==> src/rtl/prod_row_reduce.sv <==
// Streams a 16x16 frame of unsigned 8-bit elements (row-major) and reports per-row sum/max
// one cycle after each row completes, plus the frame total and a completed-frame count.
module prod_row_reduce (
  input  logic        clk1,
  input  logic        rst_n,
  input  logic        in_valid,
  input  logic [7:0]  in_data,
  input  logic        clr,
  output logic        out_valid,
  output logic [3:0]  out_row_idx,
  output logic [11:0] out_row_sum,
  output logic [7:0]  out_row_max,
  output logic        out_total_valid,
  output logic [15:0] out_total,
  output logic [7:0]  out_frame_cnt
);

  typedef enum logic {IDLE, ACC} state_t;

  function automatic logic [7:0] umax8(input logic [7:0] a, input logic [7:0] b);
    return (a > b) ? a : b;
  endfunction

  state_t      r_state;
  state_t      w_state_nxt;
  logic [3:0]  r_col;
  logic [3:0]  r_row;
  logic [11:0] r_row_sum;
  logic [7:0]  r_row_max;
  logic [15:0] r_total;
  logic [7:0]  r_frame_cnt;

  logic        r_out_valid;
  logic [3:0]  r_out_row_idx;
  logic [11:0] r_out_row_sum;
  logic [7:0]  r_out_row_max;
  logic        r_out_total_valid;
  logic [15:0] r_out_total;

  logic        w_accept;
  logic        w_col_end;
  logic        w_last;
  logic [11:0] w_sum_nxt;
  logic [7:0]  w_max_nxt;
  logic [15:0] w_total_nxt;

  assign w_accept    = in_valid & ~clr;
  assign w_col_end   = (r_col == 4'd15);
  // Element 255 can only arrive once the frame is already in ACC
  assign w_last      = (r_state == ACC) && (r_row == 4'd15) && w_col_end;
  assign w_sum_nxt   = r_row_sum + {4'd0, in_data};
  assign w_max_nxt   = umax8(r_row_max, in_data);
  assign w_total_nxt = r_total + {8'd0, in_data};

  always_comb begin
    w_state_nxt = r_state;
    case (r_state)
      IDLE: if (w_accept) w_state_nxt = ACC;
      ACC: begin
        if (clr) w_state_nxt = IDLE;
        else if (w_accept && w_last) w_state_nxt = IDLE;
      end
      default: w_state_nxt = IDLE;
    endcase
  end

  always_ff @(posedge clk1 or negedge rst_n) begin
    if (!rst_n) begin
      r_state           <= IDLE;
      r_col             <= '0;
      r_row             <= '0;
      r_row_sum         <= '0;
      r_row_max         <= '0;
      r_total           <= '0;
      r_frame_cnt       <= '0;
      r_out_valid       <= 1'b0;
      r_out_row_idx     <= '0;
      r_out_row_sum     <= '0;
      r_out_row_max     <= '0;
      r_out_total_valid <= 1'b0;
      r_out_total       <= '0;
    end else begin
      r_state           <= w_state_nxt;
      // Result fields read zero outside their one-cycle pulse
      r_out_valid       <= 1'b0;
      r_out_row_idx     <= '0;
      r_out_row_sum     <= '0;
      r_out_row_max     <= '0;
      r_out_total_valid <= 1'b0;
      r_out_total       <= '0;
      if (clr) begin
        r_col     <= '0;
        r_row     <= '0;
        r_row_sum <= '0;
        r_row_max <= '0;
        r_total   <= '0;
      end else if (w_accept) begin
        r_col <= r_col + 4'd1;
        if (w_col_end) begin
          r_row         <= r_row + 4'd1;
          r_row_sum     <= '0;
          r_row_max     <= '0;
          r_out_valid   <= 1'b1;
          r_out_row_idx <= r_row;
          r_out_row_sum <= w_sum_nxt;
          r_out_row_max <= w_max_nxt;
        end else begin
          r_row_sum <= w_sum_nxt;
          r_row_max <= w_max_nxt;
        end
        if (w_last) begin
          r_total           <= '0;
          r_frame_cnt       <= r_frame_cnt + 8'd1;
          r_out_total_valid <= 1'b1;
          r_out_total       <= w_total_nxt;
        end else begin
          r_total <= w_total_nxt;
        end
      end
    end
  end

  assign out_valid       = r_out_valid;
  assign out_row_idx     = r_out_row_idx;
  assign out_row_sum     = r_out_row_sum;
  assign out_row_max     = r_out_row_max;
  assign out_total_valid = r_out_total_valid;
  assign out_total       = r_out_total;
  assign out_frame_cnt   = r_frame_cnt;

endmodule

==> config.mk <==
export PLATFORM = ihp-sg13g2
export DESIGN_NAME = prod_row_reduce
export DESIGN_NICKNAME = d
export VERILOG_FILES = /design/src/rtl/prod_row_reduce.sv
export SDC_FILE = /design/constraint.sdc
export NUM_CORES = 1
export LEC_CHECK = 0
export ABC_AREA = 0
export BUFFER_PORTS_ARGS = -buffer_cell sg13g2_buf_4
export CAP_MARGIN = 20
export CORE_UTILIZATION = 53
export DETAILED_ROUTE_END_ITERATION = 16
export GPL_TIMING_DRIVEN = 0
export PLACE_DENSITY = 0.78
export SLEW_MARGIN = 20
export SYNTH_ARGS = -nofsm -noshare
export SYNTH_HDL_FRONTEND = slang
export SYNTH_SLANG_ARGS = --single-unit
==> constraint.sdc <==
create_clock -name clk1 -period 1.5 [get_ports clk1]
set_input_delay 0.075 -clock clk1 [delete_from_list [all_inputs] [get_ports clk1]]
set_output_delay 0.075 -clock clk1 [all_outputs]
set_load 0.03 [all_outputs]
==> key figures, run 1 <==
Route
  • Metal3 wire length: 7.971 mm
  • Antenna viol nets, final: 0
  • Wire per inst: 25.82 um
  • Detailed Route WL: 18.80 mm
  • Via count: 4,718
  • TritonRoute pass-1 iters: 4
  • Initial drt markers: 348
  • Metal4 Wirelength: 1.251 mm
  • Wire length on Metal2: 9.549 mm
  • Drt drc: 0
  • Via density: 6.481

Run status
  • Failing checks: max-fanout violations, negative setup slack
  • Outcome: complete, but fails checks

Setup path
  • Reg2reg setup slack: -0.03 ns
  • CP endpoint kind: flip-flop
  • Worst-path maximum fanout: 7
  • Worst r2r path cells: 10
  • R2r endpoint: r_total[15]
  • CP Buf/Inv Count: 3
  • Cell Chain, Critical Path: nand3_1 > o21ai_1 > buf_1 > a221oi_1 > a221oi_1 > buf_4 > nand4_1 > buf_2 > a21o_1 > a21o_1
  • FF-to-FF Start: r_total[5]
  • Critical path class: reg2reg
  • Crit-path leading delay family: compound AO/OA/AOI/OAI gates
  • Max stage delay on crit path: 0.26 ns
  • WP data required: 1.72 ns
  • Crit path DAT: 1.75 ns
  • CP Launch Type: flip-flop
  • CP max stage cell: dfrbpq_1

Clock network
  • Clock tree buffer depth: 2
  • CTS tree: built
  • Clock sinks: 95
  • Clock Pin Slew Worst Setup and Hold Paths: 0.04 ns
  • H-tree levels: 4
  • Root Buffer Master: buf_4
  • CTS buffer count: 17
  • Clock insertion delay at the later pin of the skew report: 0.34 ns

Synth
  • Cells after synthesis: 587
  • Syn_area_per_cell: 15.98 um^2
  • Mapped Area: 0.009382 mm^2
  • Dominant synthesized flop cell: dfrbpq_1
  • Yosys reg bits: 95
  • Yosys warns: 1
  • Post-synthesis sequential area ratio: 49.61%
  • Syn Nets: 599
  • Library cells used by synthesis: 32

Cells and area
  • Share of layout cells above drive strength 1: 17.99%
  • Fillers: 842
  • Multi-input gate area: 0.004271 mm^2
  • Register Area: 0.004663 mm^2
  • Commonest cells after routing, fill and taps aside: 90 x dfrbpq_1, 82 x buf_1, 69 x nor2_1
  • Layout overhead on the synthesized area: 20.38%
  • Net count, final: 741
  • Design area: 0.01129 mm^2
  • N_diodes: 0
  • Leading cell type in the layout, fill and taps excluded: dfrbpq_1

Timing
  • Setup Skew: 0.01125 ns
  • Fin crit period: 1.529 ns
  • Crit share post-route: 101.9%
  • Final setup viols: 1
  • Unrepaired setup endpoints after global routing: true
  • Final Hold Fails: 0
  • Fmax achieved: 654.0 MHz
  • Final worst slack: -0.02914 ns
  • Final Max Slew Viols: 0
  • Slew Limit Headroom: 84.87%
  • Max-fanout violation count: 1
  • Least-Margin Pin Slew: 0.3793 ns

Die
  • Die H: 168.1 um
  • Initial Util: 55.10%
  • Row count: 34
  • Top Ports: 62
  • DIE AREA: 0.02824 mm^2
  • Core ar.: 0.01703 mm^2
  • # Taps: 0
  • Die width: 168.1 um

GRT
  • Largest net degree at the start of global routing: 17
  • Total grt overflow: 0
  • Vias in the first global route: 4,640
  • First-pass GRT wire length: 30.19 mm
  • Gr usage total: 9.236%
  • Initial antenna violation count: 0

Job
  • Max cap viols: 0

Hold path
  • HP Class: in2reg
  • Hold depth: 4
  • Worst Hold End: r_total[0]
  • Hold Crit Start: in_data[0]

Place
  • GPL Wtd Cong: 0.5063
  • Setup Slack @ Placement: -0.4450 ns
  • Dpl cell area: 0.01050 mm^2
  • # port buffers: 56
  • DPL Wire Length: 14.19 mm

Pwr
  • Peak supply drop: 4.777 mV
  • P_leak: 429.7 nW
  • Pwr/cell area: 496.8 mW/mm^2
[how the worst max path moves through the flow]
stage / from / slack [ns] / endpoint / cells past startpoint
2_1_floorplan: r_total[1] / 0.04 / r_total[12] / 8
4_1_cts: r_total[4] / -0.05 / r_total[15] / 11
5_1_grt: r_total[4] / -0.13 / r_total[15] / 11
3_3_place_gp: r_total[1] / -0.15 / r_total[15] / 8
3_5_place_dp: in_data[2] / -0.45 / r_total[15] / 12
6_report: r_total[5] / -0.03 / r_total[15] / 10
[cell usage after synthesis (4+ instances only)]
cell type,instances,area (um^2)
a21o_1,31,393.7
nor2_1,71,515.3
buf_2,5,45.36
nand2_1,47,341.1
inv_1,16,87.09
nand4_1,16,174.2
buf_1,39,283.0
a21oi_1,28,254.0
and3_1,6,76.20
nand3_1,21,190.5
nand2b_1,5,45.36
a22oi_1,14,151.9
o21ai_1,52,471.7
and2_1,17,154.2
buf_4,5,72.58
mux2_1,4,72.58
or2_1,9,81.65
xor2_1,19,275.8
nor2b_1,6,54.43
xnor2_1,30,435.5
nor3_1,33,299.4
a221oi_1,4,58.06
dfrbpq_1,95,4654
[power breakdown]
| group | internal, mW | switching [mW] |
|---|---|---|
| sequential | 3.53 | 0.0567 |
| combinational | 0.251 | 0.361 |
| clock | 0.806 | 0.602 |
| total | 4.59 | 1.02 |
[timing repair]
item | 4_1_cts | 5_1_grt
setup endpoints to repair | 47 | 59
endpoints found under the hold margin | 4 | 0
pin swaps | 17 | 14
hold buffers | 3 | 0
gates resized for setup | 27 | 22
setup buffers | 21 | 12
[per-layer routing]
layer / global-route usage (%) / share of wire, %
Metal2: 24.12 / 51
Metal3: 13.81 / 42
Metal4: 0.2423 / 6.7
Metal5: 0 / 0.14
[cell families (layout without fill, tap and decap cells)]
family                 Yosys count  in the layout  share of synthesized area [%]
AND/OR/NAND/NOR                242            242                          22.26
AO/OA/AOI/OAI                  129            129                          14.17
flip-flops                      95             95                          49.61
buffers and inverters           68            209                          5.609
XOR/XNOR                        49             49                          7.581
multiplexers                     4              4                         0.7736
[registers in the layout, indices dropped and copies added (netlist names)]
register and count:
r_row_sum 12, out_valid 1, out_frame_cnt 8, r_row_max 8
out_row_idx 4, r_col 4, out_row_sum 12, r_state 1
out_total_valid 1, out_row_max 8, out_total 16, r_total 16
r_row 4
[worst register-to-register path: stages, from the launching register on]
cell and delay [ns]:
dfrbpq_1 0.26, nand3_1 0.11, o21ai_1 0.07, buf_1 0.10
a221oi_1 0.10, a221oi_1 0.17, buf_4 0.16, nand4_1 0.11
buf_2 0.12, a21o_1 0.11, a21o_1 0.10
[through the flow]
step / hold slack (ns) / util, % / TNS (ns) / instances / total power, mW
final: 0.04416 / 66.34 / -0.02914 / 728 / 5.612
after detailed placement: 0.2682 / 61.67 / -7.653 / 685 / 4.176
after global routing: 0.03080 / 66.34 / -1.265 / 728 / 5.811
after global placement: 0.2751 / 59.88 / -0.9115 / 643 / 4.124
after CTS: 0.02402 / 65.72 / -0.09862 / 723 / 5.613
after floorplan: 0.1720 / - / 0 / 587 / 3.998
[final cells by class]
class                           instances  share of cell area [%]
Buffer                                 42                   3.357
Clock buffer                           17                   3.470
Clock inverter                          1                 0.04819
Inverter                               18                  0.9157
Multi-Input combinational cell        424                   37.82
Sequential cell                        95                   41.29
Timing Repair Buffer                  131                   13.11
Power figures use the tool's default switching activity.
==> run 2: changes to the inputs <==
--- a/config.mk
+++ b/config.mk
@@ -10,7 +10,6 @@
 export CAP_MARGIN = 20
 export CORE_UTILIZATION = 53
 export DETAILED_ROUTE_END_ITERATION = 16
-export GPL_TIMING_DRIVEN = 0
 export PLACE_DENSITY = 0.78
 export SLEW_MARGIN = 20
 export SYNTH_ARGS = -nofsm -noshare
==> key figures, run 2 (synthesis gave the netlist of run 1 again) <==
Timing
  • Fmax achieved: 679.9 MHz (+4.0%)
  • Slew Limit Headroom: 88.11% (+3.2 points)
  • Final Hold Slack: 0.08350 ns (+0.03934 ns)
  • Setup Skew: 0.006379 ns (-0.004868 ns)
  • Crit share post-route: 98.06% (-3.9 points)
  • Unrepaired setup endpoints after global routing: true
  • Fin crit period: 1.471 ns (-0.05827 ns)
  • Least-Margin Pin Slew: 0.2983 ns (-0.08109 ns)
  • Setup TNS: 0 ns (+0.02914 ns)
  • Final Max Slew Viols: 0 (unchanged)
  • Final worst slack: 0.02914 ns (+0.05827 ns)
  • Max-fanout violation count: 1 (unchanged)
  • Final Hold Fails: 0 (unchanged)
  • Final setup viols: 0 (-1)

Setup path
  • CP max stage cell: dlygate4sd3_1
  • CP Launch Type: primary input
  • Max stage delay on crit path: 0.38 ns (+0.12 ns)
  • Crit path DAT: 1.69 ns (-0.06 ns)
  • Critical path class: in2reg
  • CP endpoint kind: flip-flop
  • CP Buf/Inv Count: 3 (unchanged)
  • Crit-path leading delay family: compound AO/OA/AOI/OAI gates
  • Worst-path maximum fanout: 6 (-1)
  • Cell Chain, Critical Path: dlygate4sd3_1 > buf_8 > a22oi_1 > o21ai_1 > nand4_1 > a221oi_1 > buf_2 > nand4_1 > a21o_1 > a21o_1
  • WP data required: 1.72 ns (about the same)

Die
  • Row count: 34 (unchanged)
  • Top Ports: 62 (unchanged)
  • DIE AREA: 0.02824 mm^2 (unchanged)
  • # Taps: 0 (unchanged)
  • Initial Util: 55.10% (unchanged)
  • Core ar.: 0.01703 mm^2 (unchanged)
  • Die width: 168.1 um (unchanged)
  • Die H: 168.1 um (unchanged)

Clock network
  • H-tree levels: 4 (unchanged)
  • Clock Pin Slew Worst Setup and Hold Paths: 0.04 ns (about the same)
  • CTS buffer count: 17 (unchanged)
  • Clock tree buffer depth: 2 (unchanged)
  • Clock insertion delay at the later pin of the skew report: 0.34 ns (about the same)
  • CTS tree: built
  • Root Buffer Master: buf_4
  • Clock sinks: 95 (unchanged)

Route
  • Metal3 wire length: 7.743 mm (-2.9%)
  • Detailed Route WL: 17.73 mm (-5.7%)
  • TritonRoute pass-1 iters: 4 (unchanged)
  • Via density: 6.413 (-1.1%)
  • Wire per inst: 24.97 um (-3.3%)
  • Initial drt markers: 280 (-20%)
  • Wire length on Metal2: 9.196 mm (-3.7%)
  • Metal4 Wirelength: 760 um (-39%)
  • Antenna viol nets, final: 0 (unchanged)
  • Via count: 4,553 (-3.5%)
  • Drt drc: 0 (unchanged)

Pwr
  • Pwr/cell area: 505.1 mW/mm^2 (+1.7%)
  • P_leak: 449.5 nW (+4.6%)
  • Peak supply drop: 7.791 mV (+63%)

Job
  • Max cap viols: 0 (unchanged)

Cells and area
  • Share of layout cells above drive strength 1: 13.94% (-4.1 points)
  • Layout overhead on the synthesized area: 17.73%
  • Leading cell type in the layout, fill and taps excluded: dfrbpq_1
  • Commonest cells after routing, fill and taps aside: 92 x dfrbpq_1, 82 x buf_1, 70 x nor2_1
  • Net count, final: 723 (-2.4%)
  • Util after Layout: 64.88% (-1.5 points)
  • N_diodes: 0 (unchanged)

Place
  • GPL Wtd Cong: 0.5047 (-0.32%)
  • Setup Slack @ Placement: -0.01853 ns (+0.4265 ns)
  • # port buffers: 61 (+8.9%)
  • DPL Wire Length: 13.36 mm (-5.8%)

Run status
  • Failing checks: max-fanout violations
  • Outcome: complete, but fails checks

GRT
  • Gr usage total: 8.664% (-0.57 points)
  • Largest net degree at the start of global routing: 17 (unchanged)
  • Vias in the first global route: 4,447 (-4.2%)
  • Initial antenna violation count: 0 (unchanged)
  • First-pass GRT wire length: 28.50 mm (-5.6%)
  • Total grt overflow: 0 (unchanged)

Hold path
  • HP Class: in2reg
==> run 2: final timing paths <==
| kind | start | to | slack (ns) | cells after the start |
|---|---|---|---|---|
| setup reg to reg | r_total[1] | r_total[15] | 0.05 | 8 |
| hold / removal | in_data[6] | out_total[6] | 0.08 | 4 |
| setup / recovery | in_data[1] | r_total[15] | 0.03 | 10 |
| min in group asynchronous | rst_n | out_total[0] | 0.33 | 2 |
| max in group asynchronous | rst_n | r_row[3] | 0.67 | 4 |
| hold reg to reg | out_frame_cnt[7] | out_frame_cnt[7] | 0.29 | 1 |
==> run 2: per-layer routing <==
metal	share of wire (%)	GRT usage (%)
Metal5	0.17	0
Metal4	4.3	0.08076
Metal3	44	12.98
Metal2	52	22.73
==> run 2: worst reg2reg max path: stages (launching register included) <==
cell,delay [ns]
dfrbpq_2,0.19
a22oi_1,0.09
o21ai_1,0.14
nand4_1,0.14
a221oi_1,0.16
buf_2,0.14
nand4_1,0.20
a21o_1,0.16
a21o_1,0.11
==> run 2: per-stage QoR <==
stage                     area [um^2]  power, mW  instances
after CTS                       10930      5.583        702
after detailed placement        10430      4.161        677
after floorplan                  9382      3.998        587
final                           11050      5.580        710
after global routing            11050      5.764        710
after global placement          10430      4.141        677
==> run 2: layout make-up <==
type | count | area [um^2]
fill | 817 | 5980
sequential | 95 | 4659
timing repair buffer | 155 | 1647
inverter | 18 | 101.6
clock buffer | 17 | 391.9
multi-input combinational | 424 | 4240
clock inverter | 1 | 5.443
==> run 2: where the power goes <==
part           switching [mW]  total (mW)  internal [mW]
combinational           0.337       0.568          0.230
sequential             0.0621        3.60           3.53
clock                   0.610        1.42          0.806
==> run 2: repair_timing <==
action / CTS / global route
setup buffers: 1 / 8
hold endpoints to repair: 11 / 0
gates resized for setup: 0 / 12
hold buffers: 6 / 0
setup endpoints to repair: 2 / 27
pin swaps: 2 / 12
==> run 3: changes to the inputs <==
--- a/config.mk
+++ b/config.mk
@@ -8,9 +8,9 @@
 export ABC_AREA = 0
 export BUFFER_PORTS_ARGS = -buffer_cell sg13g2_buf_4
 export CAP_MARGIN = 20
-export CORE_UTILIZATION = 53
+export CORE_UTILIZATION = 55
 export DETAILED_ROUTE_END_ITERATION = 16
-export PLACE_DENSITY = 0.78
+export PLACE_DENSITY = 0.77
 export SLEW_MARGIN = 20
 export SYNTH_ARGS = -nofsm -noshare
 export SYNTH_HDL_FRONTEND = slang
==> constraint.sdc (replaced) <==
create_clock -name clk1 -period 1.85 [get_ports clk1]
set_input_delay 0.0925 -clock clk1 [delete_from_list [all_inputs] [get_ports clk1]]
set_output_delay 0.0925 -clock clk1 [all_outputs]
set_load 0.03 [all_outputs]
==> key figures, run 3 (synthesis gave the netlist of run 1 again) <==
Setup path
  • Critical path class: reg2reg
  • Max stage delay on crit path: 0.23 ns (-0.15 ns)
  • CP Buf/Inv Count: 2 (-1)
  • CP endpoint kind: flip-flop
  • WP data required: 2.07 ns (+0.35 ns)
  • CP Launch Type: flip-flop
  • Crit-path leading delay family: compound AO/OA/AOI/OAI gates
  • Cell Chain, Critical Path: a22oi_1 > o21ai_1 > nand4_1 > a221oi_1 > buf_1 > buf_1 > nand2_1 > a21o_1 > a21o_1
  • CP max stage cell: dfrbpq_1
  • Worst-path maximum fanout: 6 (unchanged)
  • Crit path DAT: 1.90 ns (+0.21 ns)

Clock network
  • Clock insertion delay at the later pin of the skew report: 0.34 ns (about the same)
  • CTS buffer count: 17 (unchanged)
  • Clock Pin Slew Worst Setup and Hold Paths: 0.04 ns (about the same)
  • CTS tree: built
  • Clock sinks: 95 (unchanged)
  • Clock tree buffer depth: 2 (unchanged)
  • Root Buffer Master: buf_4
  • H-tree levels: 4 (unchanged)

Timing
  • Least-Margin Pin Slew: 0.4129 ns (+0.1146 ns)
  • Setup TNS: 0 ns (unchanged)
  • Final setup viols: 0 (unchanged)
  • Crit share post-route: 90.37%
  • Max-fanout violation count: 1 (unchanged)
  • Unrepaired setup endpoints after global routing: false
  • Slew Limit Headroom: 83.53% (-4.6 points)
  • Fmax achieved: 598.1 MHz
  • Final Hold Fails: 0 (unchanged)
  • Final Max Slew Viols: 0 (unchanged)
  • Fin crit period: 1.672 ns
  • Setup Skew: 0.006446 ns (+0.00006727 ns)

Route
  • Via density: 6.508 (+1.5%)
  • Detailed Route WL: 16.86 mm (-4.9%)
  • Wire per inst: 25.06 um (+0.34%)
  • TritonRoute pass-1 iters: 5 (+1)
  • Initial drt markers: 368 (+31%)
  • Antenna viol nets, final: 0 (unchanged)
  • Via count: 4,380 (-3.8%)
  • Drt drc: 0 (unchanged)

Cells and area
  • Share of layout cells above drive strength 1: 12.33% (-1.6 points)
  • Fillers: 794 (-2.8%)
  • Layout overhead on the synthesized area: 14.06%
  • Net count, final: 686 (-5.1%)
  • N_diodes: 0 (unchanged)
  • Commonest cells after routing, fill and taps aside: 95 x dfrbpq_1, 71 x nor2_1, 62 x buf_4
  • Leading cell type in the layout, fill and taps excluded: dfrbpq_1

Pwr
  • Peak supply drop: 4.691 mV (-40%)
  • Pwr/cell area: 420.3 mW/mm^2 (-17%)
  • P_leak: 447.4 nW (-0.47%)
  • Power after layout: 4.498 mW (-19%)

GRT
  • Gr usage total: 8.582% (-0.082 points)
  • Largest net degree at the start of global routing: 17 (unchanged)
  • First-pass GRT wire length: 27.96 mm (-1.9%)
  • Initial antenna violation count: 0 (unchanged)
  • Vias in the first global route: 4,369 (-1.8%)
  • Total grt overflow: 0 (unchanged)

Die
  • Die H: 165.6 um (-1.5%)
  • DIE AREA: 0.02743 mm^2 (-2.9%)
  • Initial Util: 56.12% (+1.0 points)
  • Row count: 34 (unchanged)
  • Die width: 165.6 um (-1.5%)
  • Core ar.: 0.01672 mm^2 (-1.8%)
  • # Taps: 0 (unchanged)
  • Top Ports: 62 (unchanged)

Place
  • GPL Wtd Cong: 0.4881 (-3.3%)
  • DPL Wire Length: 12.65 mm (-5.3%)
  • # port buffers: 61 (unchanged)

Run status
  • Failing checks: max-fanout violations
  • Outcome: complete, but fails checks

Hold path
  • HP Class: in2reg

Job
  • Max cap viols: 0 (unchanged)
==> run 3: path summary, 6_finish.rpt <==
check	start	endpoint	slack, ns	cells after the start
hold / removal	in_data[6]	out_total[6]	0.08	4
setup / recovery	r_total[1]	r_total[10]	0.18	9
hold reg to reg	r_row[2]	out_row_idx[2]	0.29	1
max in group asynchronous	rst_n	out_row_idx[1]	0.89	5
setup reg to reg	r_total[1]	r_total[10]	0.18	9
min in group asynchronous	rst_n	out_row_max[0]	0.35	2
==> run 3: worst register-to-register path, delay by kind of cell, from the launching register on <==
family                 cells  stage delay, ns
AO/OA/AOI/OAI              5            0.73
buffers and inverters      2            0.31
AND/OR/NAND/NOR            2            0.30
flip-flops                 1            0.23
==> run 3: cell type report <==
class | instances | area, um^2 | share of cell area [%]
clock inverter | 1 | 5.443 | 0.05086
timing repair buffer | 118 | 1346 | 12.58
clock buffer | 17 | 391.9 | 3.662
inverter | 18 | 101.6 | 0.9495
sequential | 95 | 4654 | 43.49
multi-input combinational | 424 | 4202 | 39.27
==> run 3: timing repair <==
item | in CTS | in global routing
endpoints found under the setup margin | 0 | 1
hold buffers | 5 | 0
hold endpoints to repair | 10 | 0
gates resized for setup | 0 | 0
setup buffers | 0 | 2
==> run 3: power breakdown <==
group | switching (mW) | internal [mW] | total, mW
combinational | 0.251 | 0.166 | 0.417
sequential | 0.0610 | 2.86 | 2.92
clock | 0.503 | 0.654 | 1.16
total | 0.815 | 3.68 | 4.50
==> run 3: layer usage <==
layer	up-vias	GRT usage (%)	wire, um
Metal4	4	0	541
Metal5	-	0	5
Metal3	118	12.99	7315
Metal1	2246	-	-
Metal2	2012	22.47	9001
==> run 3: per-stage QoR <==
stage	setup WS, ns	area (um^2)	cells	util, %	hold WS, ns
finish	0.1782	10700	673	64.01	0.07887
global route	0.04247	10700	673	64.01	0.07558
CTS	0.1655	10690	671	63.92	0.06473
detailed placement	0.1730	10210	648	61.06	0.2529
global placement	0.2612	10210	648	61.06	0.2505
floorplan	0.3922	9382	587	-	0.1895
